`config.mk`:
```
export PLATFORM = asap7
export DESIGN_NAME = window_monitor
export DESIGN_NICKNAME = d
export VERILOG_FILES = /design/src/rtl/window_monitor_pkg.sv /design/src/rtl/window_monitor_compare.sv /design/src/rtl/window_monitor.sv
export SDC_FILE = /design/constraint.sdc
export NUM_CORES = 1
export LEC_CHECK = 0
export BUFFER_PORTS_ARGS = -buffer_cell BUFx2_ASAP7_75t_R
export CORE_UTILIZATION = 57
export CORNER = BC
export DETAILED_ROUTE_END_ITERATION = 10
export PLACE_DENSITY_LB_ADDON = 0.2
export SYNTH_ARGS = -nofsm -noshare
export SYNTH_HDL_FRONTEND = slang
export SYNTH_HIERARCHICAL = 1
export SYNTH_MINIMUM_KEEP_SIZE = 0
export SYNTH_SLANG_ARGS = --single-unit
```
`constraint.sdc`:
```
# times in ps, capacitances in fF
create_clock -name clk -period 265 [get_ports clk]
set_input_delay 13.25 -clock clk [delete_from_list [all_inputs] [get_ports clk]]
set_output_delay 13.25 -clock clk [all_outputs]
set_load 1 [all_outputs]
```
`src/rtl/window_monitor_pkg.sv`:
```
// Shared definitions for the window monitor: default geometry and alarm FSM encoding.
package window_monitor_pkg;

  localparam int WM_WIDTH = 10;
  localparam int WM_HOLD  = 4;
  localparam int WM_CNT_W = 16;

  typedef enum logic {
    ST_OK    = 1'b0,
    ST_ALARM = 1'b1
  } alarm_state_e;

  // Run counter must hold values 0..hold inclusive.
  function automatic int run_width(input int hold);
    return (hold < 1) ? 1 : $clog2(hold + 1);
  endfunction

endpackage

```
`src/rtl/window_monitor_compare.sv`:
```
// Combinational classifier: window compare of one sample plus running min/max selection.
module window_compare
  import window_monitor_pkg::*;
#(
  parameter int WIDTH = WM_WIDTH
) (
  input  logic [WIDTH-1:0] x_i,
  input  logic [WIDTH-1:0] lo_i,
  input  logic [WIDTH-1:0] hi_i,
  input  logic [WIDTH-1:0] min_i,
  input  logic [WIDTH-1:0] max_i,
  input  logic             first_i,
  output logic             below_o,
  output logic             above_o,
  output logic             inwin_o,
  output logic [WIDTH-1:0] min_o,
  output logic [WIDTH-1:0] max_o
);

  // Window classification; with lo > hi a sample can be both below and above.
  always_comb begin
    below_o = (x_i < lo_i);
    above_o = (x_i > hi_i);
    inwin_o = !below_o && !above_o;
  end

  // First sample of an epoch seeds both extremes.
  always_comb begin
    if (first_i) begin
      min_o = x_i;
      max_o = x_i;
    end else begin
      min_o = (x_i < min_i) ? x_i : min_i;
      max_o = (x_i > max_i) ? x_i : max_i;
    end
  end

endmodule

```
`src/rtl/window_monitor.sv`:
```
// Window monitor top: 1-deep result register, epoch min/max/count and debounced alarm FSM.
module window_monitor
  import window_monitor_pkg::*;
#(
  parameter int WIDTH = WM_WIDTH,
  parameter int HOLD  = WM_HOLD,
  parameter int CNT_W = WM_CNT_W
) (
  input  logic             clk,
  input  logic             rst_n,
  input  logic             clear,
  input  logic [WIDTH-1:0] lo,
  input  logic [WIDTH-1:0] hi,
  input  logic             in_valid,
  output logic             in_ready,
  input  logic [WIDTH-1:0] in_data,
  output logic             out_valid,
  input  logic             out_ready,
  output logic             out_below,
  output logic             out_above,
  output logic             out_inwin,
  output logic [WIDTH-1:0] out_min,
  output logic [WIDTH-1:0] out_max,
  output logic [CNT_W-1:0] out_count,
  output logic             alarm
);

  localparam int               R_W     = run_width(HOLD);
  localparam logic [R_W:0]     HOLD_V  = (R_W + 1)'(HOLD);
  localparam logic [CNT_W-1:0] CNT_MAX = {CNT_W{1'b1}};

  logic             out_valid_q, out_valid_d;
  logic             below_q, below_d;
  logic             above_q, above_d;
  logic             inwin_q, inwin_d;
  logic [WIDTH-1:0] min_q, min_d;
  logic [WIDTH-1:0] max_q, max_d;
  logic [CNT_W-1:0] count_q, count_d;

  logic             have_q, have_d;
  logic [WIDTH-1:0] emin_q, emin_d;
  logic [WIDTH-1:0] emax_q, emax_d;
  logic [CNT_W-1:0] ecount_q, ecount_d;

  alarm_state_e     state_q, state_d, state_base_s;
  logic [R_W-1:0]   run_q, run_d, run_base_s;
  logic [R_W:0]     run_inc_s;

  logic             accept_s;
  logic             first_s;
  logic             cmp_below_s, cmp_above_s, cmp_inwin_s;
  logic [WIDTH-1:0] cmp_min_s, cmp_max_s;

  assign in_ready = !out_valid_q || out_ready;
  assign accept_s = in_valid && in_ready;
  assign first_s  = clear || !have_q;

  window_compare #(.WIDTH(WIDTH)) u_cmp (
    .x_i     (in_data),
    .lo_i    (lo),
    .hi_i    (hi),
    .min_i   (emin_q),
    .max_i   (emax_q),
    .first_i (first_s),
    .below_o (cmp_below_s),
    .above_o (cmp_above_s),
    .inwin_o (cmp_inwin_s),
    .min_o   (cmp_min_s),
    .max_o   (cmp_max_s)
  );

  // Epoch bookkeeping; an accepted sample with clear starts the new epoch.
  always_comb begin
    have_d   = have_q;
    emin_d   = emin_q;
    emax_d   = emax_q;
    ecount_d = ecount_q;
    if (accept_s) begin
      have_d = 1'b1;
      emin_d = cmp_min_s;
      emax_d = cmp_max_s;
      if (first_s) begin
        ecount_d = CNT_W'(1);
      end else if (ecount_q == CNT_MAX) begin
        ecount_d = ecount_q;
      end else begin
        ecount_d = ecount_q + CNT_W'(1);
      end
    end else if (clear) begin
      have_d   = 1'b0;
      emin_d   = '0;
      emax_d   = '0;
      ecount_d = '0;
    end else begin
      have_d = have_q;
    end
  end

  // Alarm FSM next state: counts consecutive samples that disagree with the current state.
  always_comb begin
    state_base_s = clear ? ST_OK : state_q;
    run_base_s   = clear ? '0 : run_q;
    run_inc_s    = {1'b0, run_base_s} + (R_W + 1)'(1);
    state_d      = state_base_s;
    run_d        = run_base_s;
    if (accept_s) begin
      case (state_base_s)
        ST_OK: begin
          if (!cmp_inwin_s) begin
            if (run_inc_s == HOLD_V) begin
              state_d = ST_ALARM;
              run_d   = '0;
            end else begin
              run_d = run_inc_s[R_W-1:0];
            end
          end else begin
            run_d = '0;
          end
        end
        ST_ALARM: begin
          if (cmp_inwin_s) begin
            if (run_inc_s == HOLD_V) begin
              state_d = ST_OK;
              run_d   = '0;
            end else begin
              run_d = run_inc_s[R_W-1:0];
            end
          end else begin
            run_d = '0;
          end
        end
        default: begin
          state_d = ST_OK;
          run_d   = '0;
        end
      endcase
    end else begin
      run_d = run_base_s;
    end
  end

  // Result beat: load on accept, drop when consumed, otherwise hold.
  always_comb begin
    out_valid_d = out_valid_q;
    below_d     = below_q;
    above_d     = above_q;
    inwin_d     = inwin_q;
    min_d       = min_q;
    max_d       = max_q;
    count_d     = count_q;
    if (accept_s) begin
      out_valid_d = 1'b1;
      below_d     = cmp_below_s;
      above_d     = cmp_above_s;
      inwin_d     = cmp_inwin_s;
      min_d       = cmp_min_s;
      max_d       = cmp_max_s;
      count_d     = ecount_d;
    end else if (out_ready) begin
      out_valid_d = 1'b0;
    end else begin
      out_valid_d = out_valid_q;
    end
  end

  // State registers.
  always_ff @(posedge clk or negedge rst_n) begin
    if (!rst_n) begin
      out_valid_q <= 1'b0;
      below_q     <= 1'b0;
      above_q     <= 1'b0;
      inwin_q     <= 1'b0;
      min_q       <= '0;
      max_q       <= '0;
      count_q     <= '0;
      have_q      <= 1'b0;
      emin_q      <= '0;
      emax_q      <= '0;
      ecount_q    <= '0;
      state_q     <= ST_OK;
      run_q       <= '0;
    end else begin
      out_valid_q <= out_valid_d;
      below_q     <= below_d;
      above_q     <= above_d;
      inwin_q     <= inwin_d;
      min_q       <= min_d;
      max_q       <= max_d;
      count_q     <= count_d;
      have_q      <= have_d;
      emin_q      <= emin_d;
      emax_q      <= emax_d;
      ecount_q    <= ecount_d;
      state_q     <= state_d;
      run_q       <= run_d;
    end
  end

  assign out_valid = out_valid_q;
  assign out_below = below_q;
  assign out_above = above_q;
  assign out_inwin = inwin_q;
  assign out_min   = min_q;
  assign out_max   = max_q;
  assign out_count = count_q;
  assign alarm     = (state_q == ST_ALARM);

endmodule

```
==> results.yml <==
timing:
  fmax_ghz: 3.86
  setup_violations: 0
  finalCritPeriodShare_pct: 97.7
  fin_skew_ps: 3.21
  hold_viol: 0
  min_period_ps: 259
  slew_viol_final: 0
  fin_tns_setup_ps: 0
  slew_headroom_pct: 62.4
  rsz0062_at_grt: "false"
  whs_ps: 3.19
  worst_slew_pin_slew_ps: 120
routing:
  wl_um: 1470
  route.layer.m2.wl_um: 500
  num_vias: 5467
  drt_first_iter_violations: 80
  post-route-drc-count: 0
  routed-wl-m4_um: 147
  final_antenna_net_count: 0
  m3WireLength_um: 771
  wl_per_cell_um: 1.84
  viasPerCell: 6.88
  drt-pass1-iter-count: 4
yosys:
  avgSynthCellArea_um2: 0.136
  yosys_warnings: 33
  synth_compound_area_share_pct: 30.4
  synthSimpleGateAreaFrac_pct: 12.1
  yosysUniqueCellTypes: 41
  ys_async_sr_fraction_pct: 100
  synthAdderAreaFrac_pct: 1.94
  synth_comb_area_leader: "compound AO/OA/AOI/OAI gates"
  synth_seq_cells: 81
  seq_area_frac_synth_pct: 41.3
  syn_area_um2: 74.4
  synth_ff_type: "DFFASRHQNx1"
  postSynthCellCount: 547
  synth_xor_area_share_pct: 4.41
clock_tree:
  cts.sinks: 81
  cts_root_buf: "BUFx4"
  clk_latency_ps: 49
  cts_setup_buffers: 0
  postCtsHoldBufs: 7
  cts-buffers-inserted: 9
  clock_path_buffers: 2
  clkTransAtPathRegs_ps: 18
  cts.repair.resized: 0
  cts_tree: "done"
  htreeDepth: 3
die:
  io_pins: 77
  rows: 42
  start_util_pct: 57.6
  fp.dieW_um: 13.4
  dieArea_um2: 180
  die_h_um: 13.4
  core_region_area_um2: 129
power_and_ir_drop:
  clkPwrFrac_pct: 32.0
  swShare_pct: 34.9
  p_seq_share_pct: 37.4
  combPwrFrac_pct: 30.6
  switchingPower_mw: 0.364
  p_leak_nw: 41.5
  finalPower_mw: 1.04
  p_per_area_nw_per_um2: 12000
  p_int_mw: 0.680
  ir_worst_vdd_v: 0.00458
place:
  dp_hpwl_um: 1100
  globalplace.congestion: 0.527
  portBuffers: 76
layout:
  drive_gt1_share_pct: 32.1
  mostFrequentLayoutCell: "INVx1"
  final_cell_mix: "INVx1 (101), BUFx2 (83), DFFASRHQNx1 (81), TIEHIx1 (81), OAI21x1 (50)"
  nNetsFinal: 741
  syn_to_final_growth_pct: 17.1
  insertedDiodeCount: 0
hold_path:
  min_path_type: "input port to flip-flop"
setup_path:
  crit_path_start_kind: "flip-flop"
  cp_max_fo: 11
  arrival_ps: 293
  r2r-start: "emax_q[4]"
  endpoint: "out_max[9]"
  rr_endpoint: "out_max[9]"
  r2r.worst_path.cells: 10
  crit_path_end_kind: "flip-flop"
  r2r_setup_slack_ps: 6
  worst-setup-path-type: "flip-flop to flip-flop"
  startpoint: "emax_q[4]"
  worstPathRequired_ps: 299
global_routing:
  grt-ovfl-total: 0
  grt_pass1_wl_um: 2400
  grt_start_max_net_pins: 82
  track_usage_pct: 10.3
  grt_pass1_vias: 5259
status:
  status: "completed"
run:
  maxCapViolCount: 0
-- layout make-up --
cell class	count	area, um2
repair buffers	99	7.63
flip-flops and latches	81	30.7
well taps	84	2.45
fillers	710	42.1
clock inverters	3	0.233
multi-input cells	331	36.3
tie cells	81	3.54
clock buffers	13	1.74
inverters	103	4.53
-- power groups by stage --
stage,clock (mW),sequential (mW),combinational (mW)
after floorplan,0,0.397,0.244
after global placement,0,0.399,0.312
after detailed placement,0,0.400,0.316
final,0.334,0.391,0.319
after global routing,0.352,0.393,0.333
after CTS,0.338,0.391,0.319
-- worst min path at each step --
stage / from / endpoint / slack (ps) / cells after the start
after detailed placement: emax_q[9] / emax_q[9] / 38 / 1
after global routing: clear / emin_q[8] / 0.4 / 4
final: in_valid / ecount_q[0] / 3 / 3
after global placement: out_count[12] / out_count[12] / 38 / 1
after floorplan: rst_n / alarm / -4 / 0
after CTS: out_ready / out_valid / 0.7 / 4
-- layer usage --
metal	vias up	track usage (%)	share of wire (%)
M2	3028	21.5	34
M5	0	2.90	3.1
M3	322	22.2	53
M7	-	0	0
M1	2063	-	-
M4	54	3.48	10
M6	0	0	0
-- registers in the layout (all words and copies together), names as in the netlist --
register   flops
run_q          3
out_min       10
out_max       10
have_q         1
ecount_q      16
alarm          1
out_valid      1
out_inwin      1
out_count     16
out_below      1
out_above      1
emax_q        10
emin_q        10
-- logic make-up after synthesis --
group | count (synthesis)
flops | 81
fa+ha+maj | 11
xor+xnor | 20
compound gates | 202
buf+inv | 134
simple gates | 98
other cells | 1
-- Yosys cell counts (2+ instances only) --
master / n / area share [%]
INVx1: 101 / 5.9
DFFASRHQNx1: 81 / 41
OAI21x1: 50 / 7.8
AO21x1: 45 / 5.3
NAND2x1: 36 / 4.2
OA21x2: 36 / 4.9
BUFx2: 21 / 2.1
NOR2x1: 16 / 1.9
AO21x2: 12 / 1.6
OAI22x1: 12 / 2.4
MAJx2: 11 / 1.9
OA211x2: 11 / 1.7
OR2x2: 11 / 1.3
AO22x1: 10 / 1.8
AO32x1: 10 / 1.6
OR3x1: 10 / 1.2
XNOR2x2: 8 / 1.7
AND2x2: 7 / 0.82
XOR2x2: 7 / 1.5
BUFx6f: 6 / 1.2
OR4x1: 6 / 0.82
AO221x1: 5 / 0.98
XNOR2x1: 5 / 1.2
AND3x1: 4 / 0.47
AOI21x1: 4 / 0.63
AOI22x1: 2 / 0.39
BUFx3: 2 / 0.24
BUFx4f: 2 / 0.31
INVx2: 2 / 0.16
NOR3x1: 2 / 0.43
OR4x2: 2 / 0.31
-- through the flow --
| stage | cell area (um2) | worst slack [ps] | cells | util (%) |
|---|---|---|---|---|
| global placement | 84.7 | 14.1 | 772 | 65.5 |
| floorplan | 77.9 | 21.5 | 627 | - |
| detailed placement | 84.7 | 11.2 | 772 | 65.5 |
| CTS | 87.1 | 7.83 | 795 | 67.4 |
| global route | 87.1 | 0.396 | 795 | 67.4 |
| finish | 87.1 | 6.01 | 795 | 67.4 |
-- critical path, stage by stage (launching register included) --
cell	delay [ps]
DFFASRHQNx1	47
INVx1	18
XNOR2x2	24
OA211x2	21
INVx1	6
OR4x1	21
OA211x2	40
NOR2x2	21
AO21x2	22
NAND2x1	11
OAI21x1	9
Power figures use the tool's default switching activity.
